==> config.mk <==
export PLATFORM = asap7
export DESIGN_NAME = spi_slave_responder
export DESIGN_NICKNAME = d
export VERILOG_FILES = /design/src/rtl/spi_pkg.sv /design/src/rtl/spi_input_sync.sv /design/src/rtl/spi_slave_responder.sv
export SDC_FILE = /design/constraint.sdc
export NUM_CORES = 1
export LEC_CHECK = 0
export BUFFER_PORTS_ARGS = -buffer_cell BUFx2_ASAP7_75t_R
export CAP_MARGIN = 20
export CORE_ASPECT_RATIO = 1.75
export CORE_MARGIN = 1
export CORE_UTILIZATION = 53
export CORNER = BC
export DETAILED_ROUTE_END_ITERATION = 6
export GPL_ROUTABILITY_DRIVEN = 0
export GPL_TIMING_DRIVEN = 0
export PLACE_DENSITY = 0.78
export SLEW_MARGIN = 20
export SYNTH_ARGS = -nofsm -noshare
export SYNTH_HDL_FRONTEND = slang
export SYNTH_SLANG_ARGS = --single-unit
==> constraint.sdc <==
# times in ps, capacitances in fF
create_clock -name clk -period 170 [get_ports clk]
set_input_delay 34 -clock clk [delete_from_list [all_inputs] [get_ports clk]]
set_output_delay 34 -clock clk [all_outputs]
set_load 5 [all_outputs]
==> src/rtl/spi_pkg.sv <==
// Shared definitions for the SPI slave responder: default frame width and FSM state type.
package spi_pkg;

    localparam int unsigned DEFAULT_DATA_WIDTH = 16;

    typedef enum logic [1:0] {
        IDLE,
        SHIFT,
        DONE
    } state_t;

endpackage

==> src/rtl/spi_input_sync.sv <==
// Multi-flop synchroniser for one asynchronous pin, with rise/fall detection on the synced value.
module spi_input_sync #(
    parameter int unsigned SYNC_STAGES = 2,
    parameter logic        RESET_VAL   = 1'b0
) (
    input  logic clk,
    input  logic reset,
    input  logic din_i,
    output logic sync_o,
    output logic rise_o,
    output logic fall_o
);

    logic [SYNC_STAGES-1:0] stage_q;
    logic                   prev_q;

    // Reset to the pin's idle level so leaving reset does not look like an edge.
    always_ff @(posedge clk) begin
        if (reset) begin
            stage_q <= {SYNC_STAGES{RESET_VAL}};
            prev_q  <= RESET_VAL;
        end else begin
            stage_q <= {stage_q[SYNC_STAGES-2:0], din_i};
            prev_q  <= stage_q[SYNC_STAGES-1];
        end
    end

    assign sync_o = stage_q[SYNC_STAGES-1];
    assign rise_o = sync_o & ~prev_q;
    assign fall_o = ~sync_o & prev_q;

endmodule

==> src/rtl/spi_slave_responder.sv <==
// SPI slave (CPOL=1, MSB first): oversampled pins, frame FSM, RX shifter and 1-entry TX holding buffer.
module spi_slave_responder
    import spi_pkg::*;
#(
    parameter int unsigned DATA_WIDTH  = DEFAULT_DATA_WIDTH,
    parameter int unsigned SYNC_STAGES = 2
) (
    input  logic                  clk,
    input  logic                  reset,
    input  logic                  sclk,
    input  logic                  cs_bar,
    input  logic                  din_mosi,
    output logic                  dout_miso,
    output logic                  miso_oe,
    input  logic [DATA_WIDTH-1:0] tx_data,
    input  logic                  tx_valid,
    output logic                  tx_ready,
    output logic [DATA_WIDTH-1:0] rx_data,
    output logic                  rx_valid,
    output logic                  tx_done,
    output logic                  frame_err
);

    localparam int unsigned    CntW    = $clog2(DATA_WIDTH) + 1;
    localparam logic [CntW-1:0] LastBit = CntW'(DATA_WIDTH - 1);

    logic s_sclk, sclk_rise, sclk_fall;
    logic s_cs, cs_rise, cs_fall;
    logic s_mosi, mosi_rise_unused, mosi_fall_unused;

    spi_input_sync #(
        .SYNC_STAGES (SYNC_STAGES),
        .RESET_VAL   (1'b1)
    ) u_sync_sclk (
        .clk    (clk),
        .reset  (reset),
        .din_i  (sclk),
        .sync_o (s_sclk),
        .rise_o (sclk_rise),
        .fall_o (sclk_fall)
    );

    spi_input_sync #(
        .SYNC_STAGES (SYNC_STAGES),
        .RESET_VAL   (1'b1)
    ) u_sync_cs (
        .clk    (clk),
        .reset  (reset),
        .din_i  (cs_bar),
        .sync_o (s_cs),
        .rise_o (cs_rise),
        .fall_o (cs_fall)
    );

    spi_input_sync #(
        .SYNC_STAGES (SYNC_STAGES),
        .RESET_VAL   (1'b0)
    ) u_sync_mosi (
        .clk    (clk),
        .reset  (reset),
        .din_i  (din_mosi),
        .sync_o (s_mosi),
        .rise_o (mosi_rise_unused),
        .fall_o (mosi_fall_unused)
    );

    state_t                state_q;
    logic [CntW-1:0]       bit_cnt_q;
    logic                  first_fall_q;
    logic [DATA_WIDTH-1:0] shift_tx_q;
    logic [DATA_WIDTH-1:0] shift_rx_q;
    logic [DATA_WIDTH-1:0] buf_q;
    logic                  buf_full_q;
    logic                  dout_q;
    logic                  oe_q;
    logic [DATA_WIDTH-1:0] rx_data_q;
    logic                  rx_valid_q;
    logic                  tx_done_q;
    logic                  frame_err_q;

    logic                  last_rise;
    logic [DATA_WIDTH-1:0] rx_next;

    assign last_rise = sclk_rise && (bit_cnt_q == LastBit);
    assign rx_next   = {shift_rx_q[DATA_WIDTH-2:0], s_mosi};

    always_ff @(posedge clk) begin
        if (reset) begin
            state_q      <= IDLE;
            bit_cnt_q    <= '0;
            first_fall_q <= 1'b0;
            shift_tx_q   <= '0;
            shift_rx_q   <= '0;
            buf_q        <= '0;
            buf_full_q   <= 1'b0;
            dout_q       <= 1'b0;
            oe_q         <= 1'b0;
            rx_data_q    <= '0;
            rx_valid_q   <= 1'b0;
            tx_done_q    <= 1'b0;
            frame_err_q  <= 1'b0;
        end else begin
            rx_valid_q  <= 1'b0;
            tx_done_q   <= 1'b0;
            frame_err_q <= 1'b0;

            // Only fills when empty; the frame-start consume below only fires when full.
            if (tx_valid && !buf_full_q) begin
                buf_q      <= tx_data;
                buf_full_q <= 1'b1;
            end

            unique case (state_q)
                IDLE: begin
                    if (cs_fall) begin
                        bit_cnt_q    <= '0;
                        first_fall_q <= 1'b1;
                        oe_q         <= 1'b1;
                        state_q      <= SHIFT;
                        if (buf_full_q) begin
                            shift_tx_q <= buf_q;
                            dout_q     <= buf_q[DATA_WIDTH-1];
                            buf_full_q <= 1'b0;
                        end else begin
                            shift_tx_q <= '0;
                            dout_q     <= 1'b0;
                        end
                    end
                end

                SHIFT: begin
                    // The master samples the MSB on the first rise, so the first fall holds it.
                    if (sclk_fall) begin
                        if (first_fall_q) begin
                            first_fall_q <= 1'b0;
                        end else begin
                            shift_tx_q <= shift_tx_q << 1;
                            dout_q     <= shift_tx_q[DATA_WIDTH-2];
                        end
                    end
                    if (sclk_rise) begin
                        shift_rx_q <= rx_next;
                        bit_cnt_q  <= bit_cnt_q + CntW'(1);
                    end
                    if (last_rise) begin
                        rx_data_q  <= rx_next;
                        rx_valid_q <= 1'b1;
                        tx_done_q  <= 1'b1;
                        dout_q     <= 1'b0;
                        if (cs_rise) begin
                            oe_q    <= 1'b0;
                            state_q <= IDLE;
                        end else begin
                            state_q <= DONE;
                        end
                    end else if (cs_rise) begin
                        frame_err_q <= 1'b1;
                        oe_q        <= 1'b0;
                        dout_q      <= 1'b0;
                        state_q     <= IDLE;
                    end
                end

                DONE: begin
                    if (cs_rise) begin
                        oe_q    <= 1'b0;
                        state_q <= IDLE;
                    end
                end

                default: state_q <= IDLE;
            endcase
        end
    end

    assign dout_miso = dout_q;
    assign miso_oe   = oe_q;
    assign tx_ready  = ~buf_full_q;
    assign rx_data   = rx_data_q;
    assign rx_valid  = rx_valid_q;
    assign tx_done   = tx_done_q;
    assign frame_err = frame_err_q;

endmodule
==> asap7_excerpts/config.mk <==
# Some lines of asap7/config.mk
# The design's config.mk overrides what is set with ?=.
export DONT_USE_CELLS          = *x1p*_ASAP7* *xp*_ASAP7*
export DONT_USE_CELLS          += SDF* ICG*
export MIN_ROUTING_LAYER       ?= M2
export MIN_CLK_ROUTING_LAYER   ?= M4
export MAX_ROUTING_LAYER       ?= M7
==> asap7_excerpts/tech.lef <==
# Some lines of asap7/lef/asap7_tech_1x_201209.lef
LAYER M2
  TYPE ROUTING ;
  DIRECTION HORIZONTAL ;
  WIDTH 0.018 ;
  PITCH 0.045 0.036 ;
END M2
LAYER M3
  TYPE ROUTING ;
  DIRECTION VERTICAL ;
  PITCH 0.036 ;
  WIDTH 0.018 ;
END M3
LAYER M4
  TYPE ROUTING ;
  DIRECTION HORIZONTAL ;
  PITCH 0.048 ;
  WIDTH 0.024 ;
END M4
LAYER M5
  TYPE ROUTING ;
  DIRECTION VERTICAL ;
  PITCH 0.048 ;
  WIDTH 0.024 ;
END M5
LAYER M6
  TYPE ROUTING ;
  DIRECTION HORIZONTAL ;
  PITCH 0.064 ;
  WIDTH 0.032 ;
END M6
LAYER M7
  TYPE ROUTING ;
  DIRECTION VERTICAL ;
  PITCH 0.064 ;
  WIDTH 0.032 ;
  TYPE ROUTING ;
  DIRECTION VERTICAL ;
END M7
# Some lines of asap7/lef/asap7sc7p5t_28_R_1x_220121a.lef
SITE asap7sc7p5t
  CLASS CORE ;
  SIZE 0.054 BY 0.270 ;
END asap7sc7p5t
==> asap7_excerpts/setRC.tcl <==
# Some lines of asap7/setRC.tcl
# Resistance in kohm and capacitance in fF, per um of wire. Final timing uses extracted values instead.
set_layer_rc -layer M2 -resistance 4.62311E-02 -capacitance 1.84542E-01
set_layer_rc -layer M3 -resistance 3.63251E-02 -capacitance 1.53955E-01
set_layer_rc -layer M4 -resistance 2.03083E-02 -capacitance 1.89434E-01
set_layer_rc -layer M5 -resistance 1.93005E-02 -capacitance 1.71593E-01
set_layer_rc -layer M6 -resistance 1.18619E-02 -capacitance 1.76146E-01
set_layer_rc -layer M7 -resistance 1.25311E-02 -capacitance 1.47030E-01
set_wire_rc -signal -resistance 3.23151E-02 -capacitance 1.73323E-01
set_wire_rc -clock -resistance 5.13971E-02 -capacitance 1.44549E-01
==> asap7_excerpts/cells.lib <==
/* Excerpt of the cell library that the flow read, with its values unchanged. It holds, for a
   selection of cell families, the type with the most total area after synthesis of the first run.
   Some cells of the worst setup path after layout of the first run are included. Some of that
   path's arcs have their delay table, in full. Where several tables fit an arc's edges, the slowest
   sets its delay; tables that set no delay on this path are left out. The other tables are samples,
   cut to their first index points. All files have the units and conditions of the first. Other
   cells, attributes and tables are omitted. */
/* asap7/lib/NLDM/asap7sc7p5t_AO_RVT_FF_nldm_211120.lib.gz */
library (asap7sc7p5t_AO_RVT_FF_nldm_211120) {
  delay_model : table_lookup;
  capacitive_load_unit (1,ff);
  leakage_power_unit : "1pW";
  time_unit : "1ps";
  voltage_unit : "1V";
  input_threshold_pct_fall : 50;
  input_threshold_pct_rise : 50;
  nom_temperature : 0;
  nom_voltage : 0.77;
  output_threshold_pct_fall : 50;
  output_threshold_pct_rise : 50;
  slew_lower_threshold_pct_fall : 10;
  slew_lower_threshold_pct_rise : 10;
  slew_upper_threshold_pct_fall : 90;
  slew_upper_threshold_pct_rise : 90;
  operating_conditions (PVT_0P77V_0C) {
    process : 1;
    temperature : 0;
    voltage : 0.77;
  }
  cell (AOI211x1_ASAP7_75t_R) {
    area : 0.17496;
    leakage_power () {
      value : 49.4074;
    }
    pin (Y) {
      direction : output;
      function : "(!A1 * !B * !C) + (!A2 * !B * !C)";
    }
    pin (A1) {
      direction : input;
      capacitance : 0.91577;
    }
    pin (A2) {
      direction : input;
      capacitance : 0.997;
    }
    pin (B) {
      direction : input;
      capacitance : 0.975073;
    }
    pin (C) {
      direction : input;
      capacitance : 1.05968;
    }
  }
}
/* asap7/lib/NLDM/asap7sc7p5t_INVBUF_RVT_FF_nldm_220122.lib.gz */
library (asap7sc7p5t_INVBUF_RVT_FF_nldm_211120) {
  lu_table_template (delay_template_7x7_x1) {
    variable_1 : input_net_transition;
    variable_2 : total_output_net_capacitance;
  }
  cell (BUFx4f_ASAP7_75t_R) {
    area : 0.11664;
    pin (Y) {
      direction : output;
      function : "A";
      timing () {
        related_pin : "A";
        timing_sense : positive_unate;
        timing_type : combinational;
        cell_fall (delay_template_7x7_x1) {
          index_1 ("5, 10, 20, 40, 80, 160, 320");
          index_2 ("2.88, 5.76, 11.52, 23.04, 46.08, 92.16, 184.32");
          values ( \
            "12.8191, 15.0062, 18.7808, 25.7411, 39.3084, 66.2967, 120.204", \
            "14.5053, 16.6978, 20.4654, 27.4395, 41.0018, 67.9863, 121.897", \
            "17.5658, 19.7144, 23.497, 30.4303, 44.0261, 70.997, 124.906", \
            "22.1217, 24.4244, 28.3201, 35.3996, 48.9658, 75.9369, 129.852", \
            "28.497, 30.9928, 35.071, 42.2038, 55.8164, 82.6524, 136.587", \
            "37.385, 40.1285, 44.4614, 51.7337, 65.3104, 92.2917, 146.166", \
            "50.1911, 53.2921, 58.1079, 65.806, 79.5884, 106.472, 160.174" \
          );
        }
      }
    }
    pin (A) {
      direction : input;
      capacitance : 1.08995;
    }
  }
}
/* asap7/lib/NLDM/asap7sc7p5t_OA_RVT_FF_nldm_211120.lib.gz */
library (asap7sc7p5t_OA_RVT_FF_nldm_211120) {
  lu_table_template (delay_template_7x7_x1) {
    variable_1 : input_net_transition;
    variable_2 : total_output_net_capacitance;
  }
  cell (OA211x2_ASAP7_75t_R) {
    area : 0.11664;
    leakage_power () {
      value : 109.87;
    }
    pin (Y) {
      direction : output;
      function : "(A1 * B * C) + (A2 * B * C)";
      timing () {
        related_pin : "B";
        timing_sense : positive_unate;
        timing_type : combinational;
        when : "(A1 * !A2 * C)";
        cell_rise (delay_template_7x7_x1) {
          index_1 ("5, 10, 20, 40, 80, 160, 320");
          index_2 ("1.44, 2.88, 5.76, 11.52, 23.04, 46.08, 92.16");
          values ( \
            "19.9853, 22.859, 27.6357, 35.9594, 51.4934, 81.8854, 142.439", \
            "21.0047, 23.8775, 28.6563, 36.9866, 52.5196, 82.9174, 143.468", \
            "23.1398, 26.0131, 30.7879, 39.1017, 54.6335, 85.0333, 145.587", \
            "26.4805, 29.3783, 34.2161, 42.6223, 58.17, 88.5883, 149.136", \
            "31.1731, 34.1676, 39.0616, 47.5133, 63.1819, 93.7542, 154.264", \
            "36.3598, 39.571, 44.6272, 53.0895, 68.7343, 99.3143, 159.993", \
            "40.5788, 44.1709, 49.7275, 58.5501, 74.2858, 104.497, 165.414" \
          );
        }
      }
    }
    pin (A1) {
      direction : input;
      capacitance : 0.541166;
    }
    pin (A2) {
      direction : input;
      capacitance : 0.570419;
    }
    pin (B) {
      direction : input;
      capacitance : 0.437017;
    }
    pin (C) {
      direction : input;
      capacitance : 0.447261;
    }
  }
}
/* asap7/lib/NLDM/asap7sc7p5t_SIMPLE_RVT_FF_nldm_211120.lib.gz */
library (asap7sc7p5t_SIMPLE_RVT_FF_nldm_250407) {
  lu_table_template (delay_template_7x7) {
    variable_1 : input_net_transition;
    variable_2 : total_output_net_capacitance;
  }
  cell (NAND2x1_ASAP7_75t_R) {
    area : 0.08748;
    cell_leakage_power : 73.0228;
    leakage_power () {
      value : 73.0228;
    }
    pin (Y) {
      direction : output;
      function : "(!A) + (!B)";
    }
    pin (A) {
      direction : input;
      capacitance : 1.07898;
    }
    pin (B) {
      direction : input;
      capacitance : 1.08055;
    }
  }
  cell (OR3x2_ASAP7_75t_R) {
    area : 0.10206;
    pin (Y) {
      direction : output;
      function : "(A) + (B) + (C)";
      timing () {
        related_pin : "A";
        timing_sense : positive_unate;
        timing_type : combinational;
        cell_fall (delay_template_7x7) {
          index_1 ("5, 10, 20, 40, 80, 160, 320");
          index_2 ("1.44, 2.88, 5.76, 11.52, 23.04, 46.08, 92.16");
          values ( \
            "22.7368, 25.6574, 30.3851, 38.3175, 52.4881, 79.5631, 133.181", \
            "23.9562, 26.8677, 31.597, 39.5291, 53.6926, 80.7688, 134.41", \
            "26.8068, 29.7121, 34.4338, 42.3575, 56.557, 83.638, 137.268", \
            "32.2855, 35.246, 39.9826, 47.9098, 62.1098, 89.1965, 142.821", \
            "40.2805, 43.2826, 48.1743, 56.2906, 70.7073, 97.8667, 151.453", \
            "52.152, 55.3652, 60.4281, 68.5809, 82.9737, 110.359, 164.051", \
            "70.3984, 73.9392, 79.4132, 87.9408, 102.48, 129.606, 183.379" \
          );
        }
      }
    }
    pin (A) {
      direction : input;
      capacitance : 0.654571;
    }
    pin (B) {
      direction : input;
      capacitance : 0.613134;
    }
    pin (C) {
      direction : input;
      capacitance : 0.643408;
    }
  }
}
/* asap7/lib/NLDM/asap7sc7p5t_SEQ_RVT_FF_nldm_220123.lib */
library (asap7sc7p5t_SEQ_RVT_FF_nldm_220123) {
  power_lut_template (passive_power_template_7x1) {
    variable_1 : input_transition_time;
  }
  cell (DFFHQNx1_ASAP7_75t_R) {
    area : 0.2916;
    leakage_power () {
      value : 150.698;
    }
    pin (QN) {
      direction : output;
      function : "IQN";
    }
    pin (CLK) {
      direction : input;
      capacitance : 0.52201;
      internal_power () {
        when : "(!D * !QN)";
        fall_power (passive_power_template_7x1) {
          index_1 ("5, 10");
          values ( \
            "0.729938, 0.724046" \
          );
        }
      }
    }
    pin (D) {
      direction : input;
      capacitance : 0.62135;
    }
    ff (IQN,IQNN) {
      clocked_on : "CLK";
      next_state : "!D";
    }
  }
}
# Word-level counts from Yosys, hierarchy flattened
# Cells that the tools add are included.
# word_totals
reg_bits,83
inputBits,22
output_inout_bits,22
wordCells,85
# op_classes
addsub,1
eq_ne,10
mux,31
bitwise_logic,10
n_reduce_logical,16
# op_table
cell,count
$mux 15,4
$pmux 15 s2,1
$mux 1,15
$mux 5,2
$pmux 5 s2,1
$reduce_and 3->1,3
$mux 2,4
$ne 2x2->1 const B,4
$ne 4x4->1 const B,2
$reduce_and 4->1,2
$not 1->1,6
$pmux 1 s2,3
$pmux 2 s3,1
$add 5x1->5 const B,1
$eq 5x4->1 const B,1
$and 1x1->1,4
$reduce_and 2->1,2
$reduce_bool 2->1,2
$reduce_or 2->1,2
$reduce_or 3->1,1
$eq 2x1->1 const B,1
$eq 2x2->1 const B,1
$logic_and 1x1->1,2
$logic_not 2->1,1
2 further kinds,2

# Logic depth before layout (Yosys ltp)
# Gate-level depths: netlist of the first run.
# logic_depth
word_depth,6
ltp_mapped,7
mapped_depth_nobuf,5

# Modules after synthesis
# A second synthesis of the first run with hierarchy kept.
# hier_totals
hier_cells,390
area_unflattened_um2,54.442
# by_module_without_submodules
mod,n_inst,cells_per_inst,area_per_inst_um2,seq_area_each_um2
spi_slave_responder,1,360,49.936,21.870
spi_input_sync,3,10,1.502,0.875

# Worst setup path after synthesis of the first run
# Ideal clock, no wire load.
# synth_timing
path_kind,register -> register
start,reg bit_cnt_q[1]
end,"reg rx_data_q[5], in the netlist rx_data[5]"
arrival_time_ps,163.6
required_time_ps,154.8
setup_slack_ps,-8.8
path_stages_with_launch,7
n_path_buf,1
period_less_slack_ps,178.8
path_cell_list,DFFHQNx1 > OR2x2 > OR3x1 > OR3x1 > BUFx4f > NAND2x1 > OA211x2
# synth_via
elab_chain_cells,3
# synth_rtl
item,line,text
"start, declared",spi_slave_responder.sv:68,logic [CntW-1:0] bit_cnt_q;
"start signal, assigned",spi_slave_responder.sv:143,bit_cnt_q <= bit_cnt_q + CntW'(1);
$eq 5x4->1,spi_slave_responder.sv:84,assign last_rise = sclk_rise && (bit_cnt_q == LastBit);
$logic_and 1x1->1,spi_slave_responder.sv:84,
$reduce_and 2->1 (no source line),-,
"end signal, assigned",spi_slave_responder.sv:146,rx_data_q <= rx_next;
"end, declared",spi_slave_responder.sv:76,logic [DATA_WIDTH-1:0] rx_data_q;
# No other way between the ends.
# A chain may end at the register's enable or synchronous reset.

# Worst setup path in the final report of the first run
# layout_timing
start,reg state_q[1]
end,"reg rx_data_q[0], in the netlist rx_data[0]"
# layout_via
elab_chain_cells,2
# layout_rtl
item,line,text
"start, declared",spi_slave_responder.sv:67,state_t state_q;
"start signal, assigned",spi_slave_responder.sv:89,state_q <= IDLE;
"start signal, assigned",spi_slave_responder.sv:119,state_q <= SHIFT;
"start signal, assigned",spi_slave_responder.sv:152,state_q <= IDLE;
$eq 2x1->1,spi_slave_responder.sv:113,unique case (state_q)
$reduce_and 2->1 (no source line),-,
# No other way between the ends.

# The excerpt's cells in the synthesized netlist of the first run
# synth_cell_usage
lib_cell,count,total_area_um2
DFFHQNx1,83,24.203
OA211x2,65,7.582
NAND2x1,56,4.899
AOI211x1,14,2.449
BUFx4f,1,0.117
types not in the excerpt (25),144,11.285
all cells,363,50.534

# Worst setup path after layout of the first run, arc by arc
# Loads are pin plus wire capacitance. Wire resistance can move a delay away from a plain table lookup.
# layout_launch
path_kind,register -> register
launch_clk_at_ps,45.7
# layout_arcs
lib_cell,pins,edges,input_wire_delay_ps,input_transition_ps,load_cap_fF,arc_delay_ps,t_out_ps
DFFHQNx1,CLK to QN,rise to rise,0.0,16.0,1.45,40.2,85.8
BUFx6f,A to Y,rise to rise,0.1,17.3,5.44,16.0,102.0
INVx4,A to Y,rise to fall,0.2,9.2,1.49,4.5,106.7
OR4x1,A to Y,fall to fall,0.1,4.5,3.01,29.4,136.2
OR3x2,A to Y,fall to fall,0.3,22.5,5.92,35.0,171.5
BUFx4f,A to Y,fall to fall,0.8,22.4,6.66,20.6,192.9
NAND2x1,B to Y,fall to rise,0.7,12.7,0.80,8.7,202.3
OA211x2,B to Y,rise to rise,0.1,13.3,0.91,20.6,223.0
# layout_capture
arrival_time_ps,223.1
required_time_ps,210.2
setup_slack_ps,-12.9

==> results of run 1 <==
sequential cells by signal, indices dropped and copies added (netlist names):
| signal | cells |
|---|---|
| buf_q | 16 |
| rx_data | 16 |
| shift_rx_q | 15 |
| shift_tx_q | 15 |
| bit_cnt_q | 5 |
| state_q | 2 |
| u_sync_cs.stage_q | 2 |
| u_sync_mosi.stage_q | 2 |
| u_sync_sclk.stage_q | 2 |
| buf_full_q | 1 |
| dout_miso | 1 |
| first_fall_q | 1 |
| frame_err | 1 |
| miso_oe | 1 |
| tx_done | 1 |
| u_sync_cs.prev_q | 1 |
| u_sync_sclk.prev_q | 1 |
final cells by class:
cell class,instances,share of cell area
multi-input cells,207,0.367
plain buffers,29,0.0494
clock buffers,12,0.0213
flip-flops and latches,83,0.398
well taps,94,0.0451
repair buffers,62,0.0856
inverters,44,0.0331
per-layer routing:
metal,vias to the layer above,GRT usage,wire [µm]
M1,1381,-,-
M2,1820,0.156,313
M3,123,0.194,545
M4,28,0.0291,48
M5,0,0.0271,27
M6,0,0,0
M7,-,0,0
repair_timing:
action,4_1_cts,5_1_grt
pin swaps,12,13
resized for setup,22,11
hold buffers,4,0
gates cloned,2,1
hold endpoints to repair,4,0
setup buffers,9,4
setup endpoints to repair,46,51
cells in the mapped netlist, drive strengths merged:
| cell | instances | share of area |
|---|---|---|
| BUF | 29 | 0.049 |
| NAND3 | 1 | 0.0032 |
| DFFHQN | 83 | 0.48 |
| AO21 | 3 | 0.0052 |
| AO32 | 1 | 0.0023 |
| AOI21 | 1 | 0.0023 |
| OA21 | 7 | 0.014 |
| NOR2 | 9 | 0.016 |
| OR4 | 1 | 0.0020 |
| AND2 | 5 | 0.0087 |
| OAI22 | 1 | 0.0029 |
| INV | 44 | 0.039 |
| AND3 | 6 | 0.011 |
| AOI211 | 14 | 0.048 |
| OA211 | 65 | 0.15 |
| OR2 | 5 | 0.0087 |
| OR3 | 23 | 0.040 |
| AND4 | 3 | 0.0061 |
| OR5 | 1 | 0.0023 |
| NAND2 | 56 | 0.097 |
| NOR3 | 1 | 0.0032 |
| OA22 | 1 | 0.0029 |
| XOR2 | 1 | 0.0032 |
| OAI21 | 2 | 0.0046 |
stage by stage:
stage	hold slack [ps]	std cells	setup WS, ps	setup TNS [ps]
detailed placement	30.7	499	-17.8	-617
CTS	4.25	526	-12.9	-265
global placement	30.6	499	-17.8	-590
floorplan	30.4	363	-7.94	-169
finish	5.28	531	-12.9	-278
global route	2.98	531	-18.0	-431
power groups by stage:
stage | logic, W | clock network, W | registers, W
finish | 0.000152 | 0.000407 | 0.000788
global route | 0.000158 | 0.000426 | 0.000789
CTS | 0.000150 | 0.000409 | 0.000789
detailed placement | 0.000140 | 0 | 0.000814
global placement | 0.000139 | 0 | 0.000814
floorplan | 0.000114 | 0 | 0.000812
kinds of logic (layout without fill, tap and decap cells):
logic type,Yosys count,count (layout),share of synthesized area
XOR/XNOR,1,1,0.00317
AO/OA/AOI/OAI,95,95,0.233
AND/OR/NAND/NOR,111,111,0.197
flip-flops,83,83,0.479
buffers and inverters,73,147,0.0880
worst paths after layout:
check,from,to,slack [ps],depth (start not counted)
worst max-delay path,state_q[1],rx_data[0],-13,7
worst min-delay path,tx_data[14],buf_q[14],5,2
worst max register to register,state_q[1],rx_data[0],-13,7
worst min register to register,u_sync_cs.stage_q[0],u_sync_cs.stage_q[1],31,1
==> flow_metrics.tcl, run 1 <==
set metrics [dict create \
    status "finished, violations left" \
    violations "setup timing" \
    utilization 0.653 \
    crit_family "simple AND/OR/NAND/NOR gates" \
    yosys_warnings 1 \
    cts_made_buffers 9 \
    maxSlewHeadroom 0.855 \
    initial_utilization 0.542 \
    cpPeakStageDelay_ps 40 \
    cts_tree "done" \
    grt_overflow_total 0 \
    min_period_ps 183 \
    synth.distinct_cells 30 \
    io_buffers 42 \
    routedWlPerCell_um 1.76 \
    clkSinkCount 83 \
    layout_common_cells "81 x DFFHQNx1, 65 x BUFx2, 65 x OA211x2" \
    die_area_um2 140 \
    viasPerCell 6.31 \
    die_x_um 9.38 \
    clock_latency_ps 47 \
    rsz0062_at_grt "true" \
    required_ps 210 \
    synth_seq_cells 83 \
    switching_share 0.238 \
    core_um2 93.2 \
    clkSlewWorstSetupHoldPaths_ps 18 \
    crit_buf_inv 3 \
    register_area_um2 24.2 \
    clk_path_buf_depth 2 \
    fin_total_pwr_w 0.00135 \
    endpoint_kind "register" \
    crit_fanout 5 \
    grt_pass1_wl_um 1520 \
    postPlaceCellArea_um2 56.5 \
    final_common_cell "DFFHQNx1" \
    multi_input_area_um2 22.3 \
    htree_levels 3 \
    clkPwrFrac 0.302 \
    die_h_um 14.9 \
    setup_viol 34 \
    grt_usage 0.0846 \
    setup_slack_ps -12.9 \
    mappedNetlistArea_um2 50.5 \
    vdd_drop_max_v 0.00637 \
    drive_gt1_frac 0.462 \
    ioPinCount 44 \
    final_area_um2 60.8 \
    hold_viol 0 \
    rows 47 \
    area_delta_synth_final_pct 20.4 \
    worstPathCellList "BUFx6f > INVx4 > OR4x1 > OR3x2 > BUFx4f > NAND2x1 > OA211x2" \
    p_int_w 0.00103 \
    avgSynthCellArea_um2 0.139 \
    wl_um 934 \
    leakage_nw 40.7 \
    fin_crit_sh 1.08 \
    syn_inst 363 \
    fin_skew_ps 3.78 \
    critPathKind "reg2reg" \
    maxCapViolations 0 \
    cp-start-kind "register" \
    drt_pass1_iterations 4 \
    drtAntennaViolNets 0 \
    fillCellCount 476 \
    p_comb_frac 0.113 \
    yosysSeqAreaShare 0.479 \
    p_switching_w 0.000321 \
    p_seq_frac 0.585 \
    p_per_area_mw_per_mm2 22100 \
    drtIter0Drc 66 \
    nNetsFinal 458 \
    vias 3352 \
    cts_root_buffer "BUFx4" \
    holdCritPathClass "in2reg" \
    tightest_slew_ps 46.5 \
    dp_hpwl_um 675 \
    route.detailed.drc 0 \
    slowest_stage "DFFHQNx1" \
    diodes 0 \
    grt_pass1_vias 3272 \
    synth_nets 385 \
    grt_max_degree 12 \
    slew_violations 0 \
    fmax_mhz 5470 \
    cp.arrival_ps 223 \
]
Note: power is estimated with default switching activity, not from simulation.
==> run 2: changes to the inputs <==
--- a/config.mk
+++ b/config.mk
@@ -5,6 +5,7 @@
 export SDC_FILE = /design/constraint.sdc
 export NUM_CORES = 1
 export LEC_CHECK = 0
+export ABC_AREA = 1
 export BUFFER_PORTS_ARGS = -buffer_cell BUFx2_ASAP7_75t_R
 export CAP_MARGIN = 20
 export CORE_ASPECT_RATIO = 1.75
==> flow_metrics.tcl, run 2 <==
set metrics [dict create \
    status "finished, violations left" \
    violations "setup timing" \
    post-place-ws_ps -23.9 \
    ioPinCount 44 \
    critPathKind "reg2reg" \
    initial_utilization 0.542 \
    cp.arrival_ps 218 \
    yosysTopAreaCell "DFFHQNx1" \
    yosysMostFrequentCell "DFFHQNx1" \
    grt_max_degree 13 \
    endpoint_kind "register" \
    rows 47 \
    cts_made_buffers 9 \
    stdcell_count 530 \
    rsz0062_at_grt "true" \
    maxSlewHeadroom 0.854 \
    cp-start-kind "register" \
    tightest_slew_ps 46.7 \
    yosys_warnings 1 \
    mappedNetlistArea_um2 50.5 \
    grt_overflow_total 0 \
    synth_seq_cells 83 \
    syn_inst 351 \
    grt_pass1_vias 3260 \
    wl_um 885 \
    final_common_cell "DFFHQNx1" \
    async_flop_share 0 \
    synth.distinct_cells 28 \
    htree_levels 3 \
    postPlaceCellArea_um2 56.4 \
    maxCapViolations 0 \
    vdd_drop_max_v 0.00514 \
    fin_crit_sh 1.05 \
    drt_pass1_iterations 3 \
    die_h_um 14.9 \
    viasPerCell 6.11 \
    drtAntennaViolNets 0 \
    clkSinkCount 83 \
    p_per_area_mw_per_mm2 22800 \
    fmax_mhz 5590 \
    drtIter0Drc 27 \
    vias 3239 \
    routedWlPerCell_um 1.67 \
    layout_common_cells "81 x DFFHQNx1, 59 x BUFx2, 32 x INVx1" \
    nNetsFinal 454 \
    yosys-top-cells-area "DFFHQNx1 48%, AO21x1 7.8%, AOI21x1 6.9%" \
    dp_hpwl_um 629 \
    dpl.cell_count 487 \
    drive_gt1_frac 0.440 \
    diodes 0 \
    clk_path_buf_depth 2 \
    yosysSeqAreaShare 0.479 \
    slew_violations 0 \
    die_x_um 9.38 \
    leakage_nw 40.3 \
    io_buffers 42 \
    synth_top_area_frac 0.479 \
    required_ps 209 \
    synth_ff_type "DFFHQNx1" \
    avgSynthCellArea_um2 0.144 \
    synth.top_cells.by_count "83 x DFFHQNx1, 45 x AO21x1, 33 x INVx1" \
    final_area_um2 61.8 \
    holdCritPathClass "in2reg" \
    fin_skew_ps 2.93 \
    setup_slack_ps -8.88 \
    hold_viol 0 \
    route.detailed.drc 0 \
    clkSlewWorstSetupHoldPaths_ps 18 \
    min_period_ps 179 \
    synth_nets 373 \
    grt_usage 0.0791 \
    grt_pass1_wl_um 1420 \
    die_area_um2 140 \
    cts_root_buffer "BUFx4" \
    core_um2 93.2 \
    area_delta_synth_final_pct 22.4 \
    cts_tree "done" \
    clock_latency_ps 47 \
    crit_fanout 10 \
    setup_viol 27 \
]
## run 2: repair_timing
action,4_1_cts,5_1_grt
pin swaps,4,12
hold endpoints to repair,3,0
gates cloned,1,2
setup buffers,15,7
resized for setup,24,10
hold buffers,3,0
setup endpoints to repair,51,49
## run 2: routing by layer
metal | GRT usage | wire, µm | vias to the layer above
M7 | 0 | 0 | -
M6 | 0 | 0 | 0
M5 | 0.0374 | 31 | 0
M4 | 0.0208 | 54 | 33
M3 | 0.186 | 503 | 117
M2 | 0.135 | 296 | 1748
M1 | - | - | 1341
## run 2: final timing paths
kind	startpoint	end	slack [ps]	cells after the start
max	state_q[1]	shift_tx_q[7]	-9	8
min	tx_data[0]	buf_q[0]	5	2
min reg2reg	u_sync_sclk.stage_q[0]	u_sync_sclk.stage_q[1]	31	1
max reg2reg	state_q[1]	shift_tx_q[7]	-9	8
## run 2: final cells by class
class | count | area, µm²
tap | 94 | 2.74
sequential | 83 | 24.2
clock inverter | 1 | 0.0729
inverter | 39 | 1.94
timing repair buffer | 70 | 6.08
clock buffer | 14 | 1.46
multi-input combinational | 207 | 22.6
fill | 474 | 31.4
buffer | 22 | 2.67
## run 2: cell families after synthesis
family                    synth area share
AOI/OAI and AO/OA                    0.304
xor gates and xnor gates           0.00317
buffers and inverters               0.0854
DFF                                  0.479
and+or+nand+nor                      0.129
## run 2: through the flow
step	util	power, W	TNS (ps)	hold slack [ps]
after floorplan	-	0.000953	-283	30.4
after global placement	0.605	0.000978	-730	30.6
after detailed placement	0.605	0.000980	-801	30.7
after CTS	0.648	0.00140	-111	4.44
after global routing	0.663	0.00144	-327	1.89
final	0.663	0.00141	-140	4.92
## run 2: where the power goes
group / leakage [nW] / internal [W] / switching, W / total (W)
registers: 13.5 / 0.000764 / 0.0000176 / 0.000782
clock network: 1.13 / 0.000193 / 0.000241 / 0.000435
logic: 25.7 / 0.000100 / 0.0000931 / 0.000193
## run 2: critical path, cell delays in order (launching register included)
cell      delay, ps
DFFHQNx2         52
INVx3            10
NOR2x2           13
BUFx12f          17
NAND2x2           7
OAI21x1          19
BUFx6f           22
AO21x1           19
AOI21x1           9
